$ cat src/rtl/uc_pkg.sv
// Shared definitions for the microcontroller sequencer: opcode encodings,
// run/halt state type and the ALU operation driven by non-ALU instructions.
// No logic; imported by uc_decode and uc_seq.
package uc_pkg;

  // Class is selected by Opcode[5:4]; ALU class is any 0x pattern.
  localparam logic [1:0] CLS_LI  = 2'b10;
  localparam logic [1:0] CLS_CTL = 2'b11;

  // Control-class encodings.
  localparam logic [5:0] OP_J    = 6'b110000;
  localparam logic [5:0] OP_JZ   = 6'b110001;
  localparam logic [5:0] OP_JNZ  = 6'b110010;
  localparam logic [5:0] OP_JC   = 6'b110011;
  localparam logic [5:0] OP_SKZ  = 6'b110100;
  localparam logic [5:0] OP_SKNZ = 6'b110101;
  localparam logic [5:0] OP_SKC  = 6'b110110;
  localparam logic [5:0] OP_HALT = 6'b111111;

  // ALU operation presented for every non-ALU instruction.
  localparam logic [2:0] ALUOP_NONE = 3'b000;

  typedef enum logic {
    RUN    = 1'b0,
    HALTED = 1'b1
  } state_t;

endpackage

$ cat src/rtl/uc_decode.sv
// Purpose: pure combinational instruction decoder for the sequencer.
// Latency: zero cycles, outputs follow Opcode/flags/state in the same cycle.
// Backpressure: none; only cont (in HALTED) alters PC sequencing.
// Ports: opcode, latched flags, halted/cont in; s_inc, s_skip, s_inm, we,
//        alu_op, illegal_hit, alu_hit, halt_hit out.
// Optional feature: UC_SKIP_EN enables SKZ/SKNZ/SKC; otherwise they are
// illegal NOPs and s_skip is constant 0.
module uc_decode
  import uc_pkg::*;
(
  input  logic [5:0] opcode,
  input  logic       flag_z,
  input  logic       flag_c,
  input  logic       halted,
  input  logic       cont,
  output logic       s_inc,
  output logic       s_skip,
  output logic       s_inm,
  output logic       we,
  output logic [2:0] alu_op,
  output logic       illegal_hit,
  output logic       alu_hit,
  output logic       halt_hit
);

  always_comb begin
    s_inc       = 1'b1;
    s_skip      = 1'b0;
    s_inm       = 1'b0;
    we          = 1'b0;
    alu_op      = ALUOP_NONE;
    illegal_hit = 1'b0;
    alu_hit     = 1'b0;
    halt_hit    = 1'b0;

    if (halted) begin
      // Hold PC on the HALT word; release past it on the resume cycle.
      s_inc = cont;
    end else if (!opcode[5]) begin
      alu_op  = opcode[4:2];
      we      = 1'b1;
      alu_hit = 1'b1;
    end else if (opcode[5:4] == CLS_LI) begin
      we    = 1'b1;
      s_inm = 1'b1;
    end else begin
      case (opcode)
        OP_J:    s_inc = 1'b0;
        OP_JZ:   s_inc = ~flag_z;
        OP_JNZ:  s_inc = flag_z;
        OP_JC:   s_inc = ~flag_c;
`ifdef UC_SKIP_EN
        OP_SKZ:  s_skip = flag_z;
        OP_SKNZ: s_skip = ~flag_z;
        OP_SKC:  s_skip = flag_c;
`endif
        OP_HALT: begin
          // HALT is a zero-offset jump, so PC reloads itself.
          s_inc    = 1'b0;
          halt_hit = 1'b1;
        end
        default: illegal_hit = 1'b1;
      endcase
    end
  end

endmodule

$ cat src/rtl/uc_seq.sv
// Purpose: sequential control unit; flags, RUN/HALTED FSM, illegal sticky, instret.
// Latency: control outputs combinational in the instruction's cycle; state at next edge.
// Backpressure: none; HALTED stalls PC until cont=1.
// Ports: clk, reset (sync active-low), Opcode, zero, carry, cont in;
//        s_inc, s_skip, s_inm, we, ALUOp, halted, illegal, flag_z, flag_c,
//        instret out.
// Optional feature: UC_SKIP_EN (skip instructions, handled in uc_decode).
module uc_seq
  import uc_pkg::*;
#(
  parameter int INSTRET_W = 16
) (
  input  logic                 clk,
  input  logic                 reset,
  input  logic [5:0]           Opcode,
  input  logic                 zero,
  input  logic                 carry,
  input  logic                 cont,
  output logic                 s_inc,
  output logic                 s_skip,
  output logic                 s_inm,
  output logic                 we,
  output logic [2:0]           ALUOp,
  output logic                 halted,
  output logic                 illegal,
  output logic                 flag_z,
  output logic                 flag_c,
  output logic [INSTRET_W-1:0] instret
);

  state_t               state_q, state_d;
  logic                 flag_z_q, flag_z_d;
  logic                 flag_c_q, flag_c_d;
  logic                 illegal_q, illegal_d;
  logic [INSTRET_W-1:0] instret_q, instret_d;

  logic       dec_inc, dec_skip, dec_inm, dec_we;
  logic [2:0] dec_alu;
  logic       illegal_hit, alu_hit, halt_hit;

  uc_decode u_decode (
    .opcode      (Opcode),
    .flag_z      (flag_z_q),
    .flag_c      (flag_c_q),
    .halted      (state_q == HALTED),
    .cont        (cont),
    .s_inc       (dec_inc),
    .s_skip      (dec_skip),
    .s_inm       (dec_inm),
    .we          (dec_we),
    .alu_op      (dec_alu),
    .illegal_hit (illegal_hit),
    .alu_hit     (alu_hit),
    .halt_hit    (halt_hit)
  );

  // Next-state logic. The decoder already suppresses alu/halt/illegal hits
  // in HALTED, so flags and the sticky bit hold there without extra gating.
  always_comb begin
    state_d   = state_q;
    flag_z_d  = flag_z_q;
    flag_c_d  = flag_c_q;
    illegal_d = illegal_q | illegal_hit;
    instret_d = instret_q;

    case (state_q)
      RUN: begin
        instret_d = instret_q + {{(INSTRET_W-1){1'b0}}, 1'b1};
        if (alu_hit) begin
          flag_z_d = zero;
          flag_c_d = carry;
        end
        if (halt_hit) state_d = HALTED;
      end
      HALTED: begin
        if (cont) state_d = RUN;
      end
      default: state_d = RUN;
    endcase
  end

  always_ff @(posedge clk) begin
    if (!reset) begin
      state_q   <= RUN;
      flag_z_q  <= 1'b0;
      flag_c_q  <= 1'b0;
      illegal_q <= 1'b0;
      instret_q <= '0;
    end else begin
      state_q   <= state_d;
      flag_z_q  <= flag_z_d;
      flag_c_q  <= flag_c_d;
      illegal_q <= illegal_d;
      instret_q <= instret_d;
    end
  end

  // While reset is asserted the datapath sees a harmless PC+1, no-write word.
  always_comb begin
    if (!reset) begin
      s_inc  = 1'b1;
      s_skip = 1'b0;
      s_inm  = 1'b0;
      we     = 1'b0;
      ALUOp  = ALUOP_NONE;
    end else begin
      s_inc  = dec_inc;
      s_skip = dec_skip;
      s_inm  = dec_inm;
      we     = dec_we;
      ALUOp  = dec_alu;
    end
  end

  assign halted  = (state_q == HALTED);
  assign illegal = illegal_q;
  assign flag_z  = flag_z_q;
  assign flag_c  = flag_c_q;
  assign instret = instret_q;

endmodule

$ cat config.mk
export PLATFORM = ihp-sg13g2
export DESIGN_NAME = uc_seq
export DESIGN_NICKNAME = d
export VERILOG_FILES = /design/src/rtl/uc_pkg.sv /design/src/rtl/uc_decode.sv /design/src/rtl/uc_seq.sv
export SDC_FILE = /design/constraint.sdc
export NUM_CORES = 1
export LEC_CHECK = 0
export ABC_CLOCK_PERIOD_IN_PS = 1280
export BUFFER_PORTS_ARGS = -buffer_cell sg13g2_buf_4
export CORE_AREA = 18 18 86 89
export CTS_CLUSTER_SIZE = 5
export DETAILED_ROUTE_END_ITERATION = 6
export DIE_AREA = 0 0 104 107
export GPL_ROUTABILITY_DRIVEN = 0
export PLACE_DENSITY = 0.69
export REMOVE_ABC_BUFFERS = 1
export SYNTH_ARGS = -nofsm -noshare
export SYNTH_HDL_FRONTEND = slang
export SYNTH_SLANG_ARGS = --single-unit
$ cat constraint.sdc
create_clock -name clk -period 1.28 [get_ports clk]
set_input_delay 0.256 -clock clk [delete_from_list [all_inputs] [get_ports clk]]
set_output_delay 0.256 -clock clk [all_outputs]
set_load 0.1 [all_outputs]
-- Word level (Yosys, flattened, before mapping)
Index checks and enable logic that the tools add are counted.
- bits in registers: 20
- input bits: 11
- output and inout bits: 27
- word-level logic and storage cells: 47
- add/sub/neg operators: 1
- eq/ne operators: 6
- mux-type cells: 28
- bitwise logic cells: 4
- reductions and logical operators: 3
- operator list (kind ; count):
    == test 6 bit (second input constant) ; 5
    2-to-1 mux 1 bit ; 23
    adder 16 x 1 -> 16 bit (second input constant) ; 1
    2-to-1 mux 3 bit ; 3
    OR reduction 5 bit ; 1
    case mux 1 bit (4 select lines) ; 1
    NOT 1 bit ; 3
    == test 2 bit (second input constant) ; 1
    case mux 1 bit (2 select lines) ; 1
    AND reduction 2 bit ; 1
    OR reduction 2 bit ; 1
    bitwise OR 1 bit ; 1

-- Logic depth before layout (Yosys ltp)
Gate-level depths: netlist of the first run.
- depth in word-level cells: 7
- mapped depth: 5
- mapped depth without buffers: 4

-- Hierarchy
A second synthesis of the first run with hierarchy kept.
- cells, all modules: 133
- area total of the unflattened synthesis: 2073.9 sq um
- by module, submodules not included (module ; times used ; cells each ; area an instance (sq um) ; sequential area each (sq um)):
    uc_seq ; 1 ; 110 ; 1850.7 ; 979.8
    uc_decode ; 1 ; 23 ; 223.2 ; 0.0

-- Worst setup path after synthesis of the first run
No wires, ideal clock.
- path kind: flip-flop to output port
- from: register flag_z_q, in the netlist flag_z
- to: output s_inc
- arrival time: 1.664 ns
- data required time: 1.024 ns
- slack: -0.640 ns
- cell stages (with the launch flop): 5
- path buffers: 0
- path through: dfrbpq_1 > mux2_1 > a221oi_1 > nor3_1 > o21ai_1
- longest elaborated chain between the ends: 6
- ends and longest elaborated chain (item ; line ; source):
    from (decl) ; uc_seq.sv:32 ; logic flag_z_q, flag_z_d;
    from (signal assigned) ; uc_seq.sv:91 ; flag_z_q <= flag_z_d;
    NOT 1 bit ; uc_decode.sv:49 ; OP_JZ: s_inc = ~flag_z;
    case mux 1 bit (4 select lines) (*) ; uc_decode.sv:47 ; case (opcode)
    2-to-1 mux 1 bit (*) ; uc_decode.sv:43 ; end else if (opcode[5:4] == CLS_LI) begin
    2-to-1 mux 1 bit (*) ; uc_decode.sv:39 ; end else if (!opcode[5]) begin
    2-to-1 mux 1 bit (*) ; uc_decode.sv:36 ; if (halted) begin
    2-to-1 mux 1 bit (*) ; uc_seq.sv:100 ; if (!reset) begin
    to (decl) ; uc_seq.sv:19 ; output logic s_inc,
Mark *: on every way between the ends. The rest lies on a longest branch, timed or not.

-- Worst setup path in the final report of the first run
Ends and elaborated chain as after synthesis.

==> results of run 1 <==
-- cells by family (layout without fill, tap and decap cells) --
family | after synthesis | in the layout | synth area share (%)
compound gates | 18 | 18 | 8.603
xor+xnor | 8 | 8 | 5.920
buf+inv | 10 | 57 | 3.515
flops | 20 | 20 | 49.95
mux | 3 | 3 | 2.775
other cells | 2 | 21 | 0.7401
simple gates | 62 | 62 | 28.49
-- sequential cells by signal, summed over array words and instances, names as in the netlist --
signal   cells
flag_z       1
halted       1
illegal      1
flag_c       1
instret     16
-- worst max-delay path, stage by stage (launching register included) --
cell and delay, ns:
dfrbpq_2 0.21, mux2_1 0.17, a221oi_1 0.13, nor3_1 0.07
o21ai_1 0.14, buf_8 0.15
-- worst min-delay path by stage --
stage | startpoint | to
floorplan | carry | flag_c
global placement | illegal | illegal
detailed placement | illegal | illegal
CTS | carry | flag_c
global route | carry | flag_c
finish | carry | flag_c
-- per-stage QoR --
stage	setup TNS, ns	std cells	cell area (um2)	setup slack (ns)	util (%)
6_report	-0.03267	189	2745	-0.03267	59.61
5_1_grt	-0.1218	189	2745	-0.1053	59.61
4_1_cts	-0.03507	186	2694	-0.03507	58.51
3_5_place_dp	0	180	2631	0.09175	57.13
3_3_place_gp	0	180	2631	0.1199	57.13
2_1_floorplan	-2.127	138	2063	-0.6401	-
-- cells in the final DEF, fill, tap and decap left out --
| cell type | count |
|---|---|
| a21oi_1 | 9 |
| a221oi_1 | 1 |
| and2_1 | 8 |
| and3_1 | 2 |
| buf_1 | 9 |
| buf_2 | 6 |
| buf_4 | 33 |
| buf_8 | 3 |
| dfrbpq_1 | 19 |
| dfrbpq_2 | 1 |
| inv_1 | 6 |
| mux2_1 | 3 |
| nand2_1 | 8 |
| nand2b_1 | 3 |
| nand3_1 | 3 |
| nand3b_1 | 2 |
| nand4_1 | 4 |
| nor2_1 | 17 |
| nor2_2 | 1 |
| nor2b_1 | 3 |
| nor3_1 | 3 |
| nor3_2 | 1 |
| nor4_1 | 1 |
| o21ai_1 | 8 |
| or2_1 | 1 |
| or3_1 | 4 |
| or4_1 | 1 |
| tiehi | 20 |
| tielo | 1 |
| xnor2_1 | 5 |
| xor2_1 | 3 |
-- area by class of cell --
class | instances | area, um2 | share of cell area, %
multi-input cells | 91 | 909.0 | 33.11
repair buffers | 46 | 624.2 | 22.74
flip-flops and latches | 20 | 981.6 | 35.76
inverters | 6 | 32.66 | 1.190
clock buffers | 5 | 45.36 | 1.652
tie cells | 21 | 152.4 | 5.552
-- routing by layer --
| layer | vias to the layer above | share of wire (%) |
|---|---|---|
| Metal1 | 542 | - |
| Metal2 | 420 | 58 |
| Metal3 | 6 | 41 |
| Metal4 | 0 | 0.41 |
| Metal5 | - | 0 |
-- power by group through the flow --
stage | registers [W] | logic [W] | clock network, W
floorplan | 0.000923 | 0.0000682 | 0
global placement | 0.000878 | 0.000169 | 0
detailed placement | 0.000879 | 0.000172 | 0
CTS | 0.000865 | 0.000174 | 0.000213
global route | 0.000865 | 0.000191 | 0.000233
finish | 0.000865 | 0.000179 | 0.000202
-- what timing repair did --
item | in CTS | in global routing
gates resized for setup | 2 | 4
pin swaps | 2 | 2
endpoints found under the setup margin | 1 | 8
setup buffers | 1 | 3
==> results by group, run 1 <==
GRT
  • Global Route Metal2 Usage: ~15%
  • Metal4 GRT Util: 0%
  • Grt Metal3 use: 7.323%
  • GRT overflow: 0
  • Largest net degree at the start of global routing: 9
  • Vias in the first global route: 997
  • Total Routing Usage GR: under 10%
  • GRT Max-Usage Layer: Metal2
  • Initial antenna violation count: 0
  • Global-route wire length before repair: 6321 um

Logic synthesis
  • Primary FF master, synth: dfrbpq_1
  • Synth area leaders: dfrbpq_1 50%, nor2_1 6.7%, a21oi_1 4.2%
  • Top-count cell post-synth: dfrbpq_1
  • Post-synthesis sequential area ratio: 49.95%
  • Leading cell types by count after synthesis: 20 x dfrbpq_1, 18 x nor2_1, 9 x a21oi_1
  • Yosys warnings: 1
  • Synth Register Bits: 20
  • Post-synth top area share: 49.95%
  • Syn Area/Cell: 15.95 um2
  • Synthesized area: 0.001961 mm2
  • Library cells used by synthesis: 26
  • Syn Inst Count: approximately 120
  • Synth area leader: dfrbpq_1

Route
  • Routed Wire Length: a little under 4000 um
  • Metal4 wire length: 16 um
  • Wire length on Metal3: roughly 1600 um
  • DRC errors left: 0
  • Antenna-violating nets left: 0
  • Initial DRT Pass Iterations: 4
  • DRT iter0 DRCs: 40
  • Wl on Metal2: around 2300 um
  • Vias/cell: 5.122
  • DR WL/cell: 20.45 um
  • DR vias: 968

Finish
  • Share of cells above drive strength 1: a little under a quarter
  • Fillers: 265
  • Nets: 202
  • Antenna cell count: 0
  • Area Overhead vs Synth: 39.96%

Worst setup path
  • CP Data Required Time: between 1 and 1.5 ns
  • Worst Setup End Kind: output pin
  • Critical path arrival: 1.06 ns
  • Crit Path Class: flip-flop to output pin
  • Critical Path Source Type: flip-flop
  • Reg2Reg Capture Point: instret[11]
  • Worst reg2reg startpoint: instret[4]
  • Worst setup endpoint: s_inc
  • Critical path launch point: flag_z
  • R2R cell count: 5
  • Crit-path max FO: 4
  • R2r setup slk: 0.10 ns

Clock tree
  • H-tree depth: 2
  • Clk buf depth: 2
  • CTS tree: built
  • Clock slew at reported path FFs: 0.06 ns
  • Clock Latency Late Sink: 0.18 ns
  • Root Buffer: buf_2
  • CTS Sinks: 20
  • Cts hold-fix bufs: 0
  • CTS buffer count: 5

Run status
  • Status: complete, but fails checks
  • Failing checks: setup timing

Die
  • Starting Density: between 40% and 50%
  • # IOs: 38
  • Die W: 104 um
  • Die height: 107 um
  • Die footprint: 0.01113 mm2
  • Tap cell count: 0
  • Core ar.: 0.004605 mm2
  • Row count: 18

STA
  • Hold WS: between 0.2 and 0.25 ns
  • Peak Freq: 761.8 MHz
  • Setup skew after layout: between 0.005 and 0.006 ns
  • Final WS setup: -0.03267 ns
  • Measured slew at the worst slew-check pin: approximately 0.23 ns
  • Tmin final: 1.313 ns
  • Max-slew headroom: 90.72%
  • Slew Viols, Final: 0
  • RSZ-0062 raised after global routing: yes
  • Setup violations, final: 1
  • Max-fanout violation count: 0
  • Part of the cycle the worst path needs: 102.6%
  • Final hold violation count: 0

Pwr
  • Design Power: around 0.0012 W
  • Pint: 0.0009909 W
  • Leak: 129.9 nW
  • Switching share of power: 20.49%
  • Switching pwr: about 0.00026 W
  • Clock power share: roughly 16%
  • Reg power frac: 69.4%
  • Pwr per Cell Area: 454.0 mW/mm2
  • Comb power frac: 14.4%
  • VDD IR-drop max: around 4.2 mV

Hold path
  • Hold path cells: 3
  • HP Class: input port to flip-flop

Placed design
  • Final HPWL DP: approximately 3200 um
  • Number of port buffers: 36

Run
  • MaxCap Viol Count: 0
No activity file was read; power rests on OpenSTA's default activity.
==> run 2: changes to the inputs <==
--- a/config.mk
+++ b/config.mk
@@ -13,6 +13,7 @@
 export DIE_AREA = 0 0 104 107
 export GPL_ROUTABILITY_DRIVEN = 0
 export PLACE_DENSITY = 0.69
+export RECOVER_POWER = 50
 export REMOVE_ABC_BUFFERS = 1
 export SYNTH_ARGS = -nofsm -noshare
 export SYNTH_HDL_FRONTEND = slang
==> run 2 against run 1 <==
- critical endpoint unchanged
- sequential share of layout area grew 1.3 points
- highest routed layer unchanged
- die area is the same
- largest power group unchanged
- critical path depth stayed put
- clock power barely moved
- non-clock buffer count did not move
- the run still ends with setup timing unresolved
- worst hold slack about the same
==> results by group, run 2 (synthesis gave the netlist of run 1 again) <==
Worst setup path
  • Worst reg2reg startpoint: instret[4]
  • Critical Path Source Type: flip-flop
  • Crit-path max FO: 4 (unchanged)
  • R2R cell count: 5 (unchanged)
  • Crit Path Class: flip-flop to output pin
  • Reg2Reg Capture Point: instret[11]
  • R2r setup slk: 0.11 ns (about the same)
  • CP Data Required Time: 1.02 ns (about the same)
  • Critical path arrival: 1.06 ns (about the same)
  • Worst Setup End Kind: output pin

STA
  • Tmin final: 1.312 ns (-0.0007079 ns)
  • Measured slew at the worst slew-check pin: 0.4243 ns (+0.1915 ns)
  • Peak Freq: 762.2 MHz (about the same)
  • Final hold violation count: 0 (unchanged)
  • Max-slew headroom: 83.08% (-7.6 points)
  • Setup violations, final: 1 (unchanged)
  • RSZ-0062 raised after global routing: yes
  • Final WS setup: -0.03196 ns (+0.0007079 ns)
  • Slew Viols, Final: 0 (unchanged)
  • Final TNS setup: -0.03196 ns (+0.0007079 ns)
  • Part of the cycle the worst path needs: 102.5% (about the same)
  • Max-fanout violation count: 0 (unchanged)
  • Setup skew after layout: 0.007026 ns (+0.001500 ns)

Finish
  • Nets: 202 (unchanged)
  • Max reg flops: 16 (unchanged)
  • Commonest non-fill, non-tap cell in the layout: buf_1
  • Fillers: 278 (+4.9%)
  • Share of cells above drive strength 1: 16.93% (-6.9 points)
  • Layout Cells excl Fill: 189 (unchanged)
  • Area Overhead vs Synth: 35.15%
  • Antenna cell count: 0 (unchanged)
  • Commonest non-fill, non-tap cells in the layout: 22 x buf_1, 20 x tiehi, 20 x buf_4, 19 x dfrbpq_1, 17 x nor2_1

Route
  • Wl on Metal2: 2241 um (-0.40%)
  • Routed Wire Length: 3877 um (+0.31%)
  • Vias/cell: 5.106 (-0.31%)
  • DR vias: 965 (-0.31%)
  • Antenna-violating nets left: 0 (unchanged)
  • DRC errors left: 0 (unchanged)
  • Initial DRT Pass Iterations: 4 (unchanged)
  • Wire length on Metal3: 1606 um (+0.50%)
  • DR WL/cell: 20.51 um (+0.31%)
  • DRT iter0 DRCs: 41 (+2.5%)
  • Metal4 wire length: 29 um (+81%)

Die
  • Tap cell count: 0 (unchanged)
  • Starting Density: 42.59% (unchanged)
  • Die footprint: 0.01113 mm2 (unchanged)
  • Die W: 104 um (unchanged)
  • Die height: 107 um (unchanged)
  • # IOs: 38 (unchanged)
  • Row count: 18 (unchanged)
  • Core ar.: 0.004605 mm2 (unchanged)

Pwr
  • Leak: 131.6 nW (+1.3%)
  • Pwr per Cell Area: 469.2 mW/mm2 (+3.3%)
  • Clock power share: 16.4% (+0.2 points)
  • Comb power frac: 14.1% (-0.3 points)
  • Reg power frac: 69.5% (about the same)
  • Design Power: 0.001244 W (-0.21%)
  • Switching pwr: 0.0002572 W (+0.70%)
  • Switching share of power: 20.68% (+0.19 points)
  • VDD IR-drop max: 3.449 mV (-17%)
  • Pint: 0.0009865 W (-0.44%)

Run status
  • Status: complete, but fails checks
  • Failing checks: setup timing

Hold path
  • Worst Hold Path EP: flag_c
  • HP Start: carry
  • HP Class: input port to flip-flop
  • Hold path cells: 3 (unchanged)

Clock tree
  • H-tree depth: 2 (unchanged)
  • CTS buffer count: 5 (unchanged)
  • CTS Sinks: 20 (unchanged)
  • Cts hold-fix bufs: 0 (unchanged)
  • Clock Latency Late Sink: 0.19 ns (about the same)
  • Clk buf depth: 2 (unchanged)
  • Root Buffer: buf_2
  • Clock slew at reported path FFs: 0.06 ns (about the same)
  • CTS tree: built

Placed design
  • Final HPWL DP: 3170 um (unchanged)
  • Number of port buffers: 36 (unchanged)
  • Cells after DPL: 180 (unchanged)

GRT
  • Global-route wire length before repair: 6321 um (unchanged)
  • GRT overflow: 0 (unchanged)
  • Total Routing Usage GR: 5.203% (unchanged)
  • Vias in the first global route: 997 (unchanged)
  • Initial antenna violation count: 0 (unchanged)
  • Largest net degree at the start of global routing: 9 (unchanged)

Run
  • MaxCap Viol Count: 0 (unchanged)
-- run 2: power by group through the flow --
stage | Combinational (W) | Sequential, W | Clock [W]
after floorplan | 0.0000682 | 0.000923 | 0
after global placement | 0.000169 | 0.000878 | 0
after detailed placement | 0.000172 | 0.000879 | 0
after CTS | 0.000174 | 0.000865 | 0.000213
after global routing | 0.000187 | 0.000864 | 0.000233
final | 0.000175 | 0.000865 | 0.000204
-- run 2: worst max path at each step --
stage                     startpoint  endpoint  slack, ns  cells past startpoint
after floorplan               flag_z     s_inc      -0.64                      4
final                         flag_z     s_inc      -0.03                      5
after global placement     Opcode[0]     s_inc       0.12                      6
after global routing          flag_z     s_inc      -0.11                      5
after detailed placement   Opcode[1]     s_inc       0.09                      6
after CTS                     flag_z     s_inc      -0.04                      5
-- run 2: worst max-delay path, cell delays in order, from the launching register on --
cell and delay, ns:
dfrbpq_2 0.21, mux2_1 0.17, a221oi_1 0.13, nor3_1 0.07, o21ai_1 0.14, buf_8 0.15
-- run 2: through the flow --
stage / area (um2) / hold slack (ns) / worst slack (ns) / util [%]
floorplan: 2063 / 0.3618 / -0.6401 / -
global placement: 2631 / 0.2893 / 0.1199 / 57.13
detailed placement: 2631 / 0.2985 / 0.09175 / 57.13
CTS: 2694 / 0.2292 / -0.03507 / 58.51
global route: 2651 / 0.2240 / -0.1053 / 57.57
finish: 2651 / 0.2380 / -0.03196 / 57.57
-- run 2: repair_timing --
action,in CTS,in global routing
resized for setup,2,4
setup endpoints to repair,1,8
setup buffers,1,3
gates cloned,0,0
pin swaps,2,2
-- run 2: layer usage --
metal | vias to the layer above | GRT usage [%] | part of all wire (%)
Metal2 | 411 | 14.60 | 58
Metal1 | 542 | - | -
Metal4 | 0 | 0 | 0.75
Metal3 | 12 | 7.323 | 41
Metal5 | - | 0 | 0
-- run 2: layout make-up --
cell class	count	area (um2)	area share [%]
multi-input cells	91	909.0	34.29
repair buffers	46	529.8	19.99
flip-flops and latches	20	981.6	37.03
tie cells	21	152.4	5.749
clock buffers	5	45.36	1.711
inverters	6	32.66	1.232
==> run 3: changes to the inputs <==
--- a/config.mk
+++ b/config.mk
@@ -15,6 +15,7 @@
 export PLACE_DENSITY = 0.69
 export RECOVER_POWER = 50
 export REMOVE_ABC_BUFFERS = 1
+export SKIP_LAST_GASP = 1
 export SYNTH_ARGS = -nofsm -noshare
 export SYNTH_HDL_FRONTEND = slang
 export SYNTH_SLANG_ARGS = --single-unit
==> run 3 against run 2 <==
- critical endpoint unchanged
- critical path type unchanged
- design area down 0.34%
- fmax about the same
- highest routed layer unchanged
- via count up 0.41%
- worst hold slack unchanged
- the run still ends with setup timing unresolved
==> results by group, run 3 (synthesis gave the netlist of run 1 again) <==
Run status
  • Status: complete, but fails checks
  • Failing checks: setup timing

Die
  • Die W: 104 um (unchanged)
  • Core ar.: 0.004605 mm2 (unchanged)
  • Starting Density: 42.59% (unchanged)
  • Die height: 107 um (unchanged)
  • Row count: 18 (unchanged)
  • # IOs: 38 (unchanged)
  • Tap cell count: 0 (unchanged)
  • Die footprint: 0.01113 mm2 (unchanged)

Worst setup path
  • Worst Setup End Kind: output pin
  • CP max stage delay: 0.21 ns (about the same)
  • WP buf/inv: 1 (unchanged)
  • Crit Path Class: flip-flop to output pin
  • Critical path launch point: flag_z
  • Critical Path Source Type: flip-flop
  • Worst-path cell chain: mux2_1, a221oi_1, nor3_1, o21ai_1, buf_8
  • Worst reg2reg startpoint: instret[4]
  • Crit-path max FO: 4 (unchanged)
  • Slowest-stage cell, CP: dfrbpq_2
  • Delay-heaviest family, CP: compound AO/OA/AOI/OAI gates
  • Critical path arrival: 1.06 ns (about the same)
  • CP Data Required Time: 1.02 ns (about the same)

Clock tree
  • CTS tree: built
  • CTS Sinks: 20 (unchanged)
  • Root Buffer: buf_2
  • H-tree depth: 2 (unchanged)
  • Clock slew at reported path FFs: 0.06 ns (about the same)
  • Clk buf depth: 2 (unchanged)
  • Clock Latency Late Sink: 0.19 ns (about the same)
  • Cts hold-fix bufs: 0 (unchanged)
  • CTS buffer count: 5 (unchanged)

Hold path
  • HP Class: input port to flip-flop
  • HP Start: carry

Pwr
  • Pwr per Cell Area: 470.0 mW/mm2 (+0.16%)
  • Leak: 132.5 nW (+0.62%)
  • VDD IR-drop max: 3.449 mV (about the same)
  • Design Power: 0.001242 W (-0.18%)

STA
  • Part of the cycle the worst path needs: 102.5% (about the same)
  • Final TNS setup: -0.03196 ns (+0.000006200 ns)
  • Final hold violation count: 0 (unchanged)
  • Max-slew headroom: 83.08% (unchanged)
  • RSZ-0062 raised after global routing: yes
  • Slew Viols, Final: 0 (unchanged)
  • Peak Freq: 762.2 MHz (about the same)
  • Max-fanout violation count: 0 (unchanged)
  • Setup violations, final: 1 (unchanged)
  • Measured slew at the worst slew-check pin: 0.4243 ns (unchanged)
  • Setup skew after layout: 0.007036 ns (+0.00001038 ns)
  • Final WS setup: -0.03196 ns (+0.000006200 ns)
  • Tmin final: 1.312 ns (-0.000006200 ns)

GRT
  • Initial antenna violation count: 0 (unchanged)
  • GRT overflow: 0 (unchanged)
  • Total Routing Usage GR: 5.203% (unchanged)
  • Largest net degree at the start of global routing: 9 (unchanged)
  • Vias in the first global route: 997 (unchanged)
  • Global-route wire length before repair: 6321 um (unchanged)

Run
  • MaxCap Viol Count: 0 (unchanged)

Route
  • DR vias: 969 (+0.41%)
  • Vias/cell: 5.127 (+0.41%)
  • Initial DRT Pass Iterations: 4 (unchanged)
  • DRC errors left: 0 (unchanged)
  • Routed Wire Length: 3861 um (-0.41%)
  • DR WL/cell: 20.43 um (-0.41%)
  • DRT iter0 DRCs: 40 (-2.4%)
  • Antenna-violating nets left: 0 (unchanged)

Finish
  • Final Util: 57.37% (-0.20 points)
  • Final Cell Area: 0.002642 mm2 (-0.34%)
  • Area Overhead vs Synth: 34.69%
  • Share of cells above drive strength 1: 16.93% (unchanged)
  • Antenna cell count: 0 (unchanged)
  • Nets: 202 (unchanged)
  • Max reg flops: 16 (unchanged)
  • Commonest non-fill, non-tap cell in the layout: buf_1
  • Commonest non-fill, non-tap cells in the layout: 22 x buf_1, 21 x buf_4, 20 x tiehi, 19 x dfrbpq_1, 17 x nor2_1

Placed design
  • Final HPWL DP: 3170 um (unchanged)
  • DP Area: 0.002631 mm2 (unchanged)
  • Number of port buffers: 36 (unchanged)
## run 3: final timing paths
kind                            slack, ns  cells after the start           to
worst max-delay path                -0.03                      5        s_inc
worst min-delay path                 0.24                      3       flag_c
worst max register to register       0.11                      5  instret[11]
worst min register to register       0.31                      2      illegal
## run 3: worst min-delay path, delay by kind of cell
family	cells	cell delay, ns
AOI/OAI and AO/OA	1	0.05
and+or+nand+nor	1	0.03
buffers and inverters	1	0.06
## run 3: final cells by class
type / count / area (um2)
fill: 277 / 1963
sequential: 20 / 981.6
multi-input combinational: 91 / 909.0
timing repair buffer: 46 / 520.7
tie: 21 / 152.4
clock buffer: 5 / 45.36
inverter: 6 / 32.66
## run 3: per-layer routing
metal	vias up	track usage (%)	wire length, um
Metal1	542	-	-
Metal2	415	14.60	2217
Metal3	12	7.323	1614
Metal4	0	0	29
Metal5	-	0	0
## run 3: what timing repair did
| item | CTS | global route |
|---|---|---|
| setup buffers | 1 | 3 |
| endpoints found under the setup margin | 1 | 8 |
| gates resized for setup | 2 | 3 |
| pin swaps | 2 | 2 |
## run 3: stage by stage
| stage | setup WS [ns] | instances | hold WS, ns |
|---|---|---|---|
| floorplan | -0.6401 | 138 | 0.3618 |
| global placement | 0.1199 | 180 | 0.2893 |
| detailed placement | 0.09175 | 180 | 0.2985 |
| CTS | -0.03507 | 186 | 0.2292 |
| global route | -0.1053 | 189 | 0.2240 |
| finish | -0.03196 | 189 | 0.2380 |
## run 3: power by group
part	internal (W)	total [W]	switching, W
registers	0.000856	0.000865	0.00000864
clock network	0.0000778	0.000204	0.000126
logic	0.0000508	0.000173	0.000122
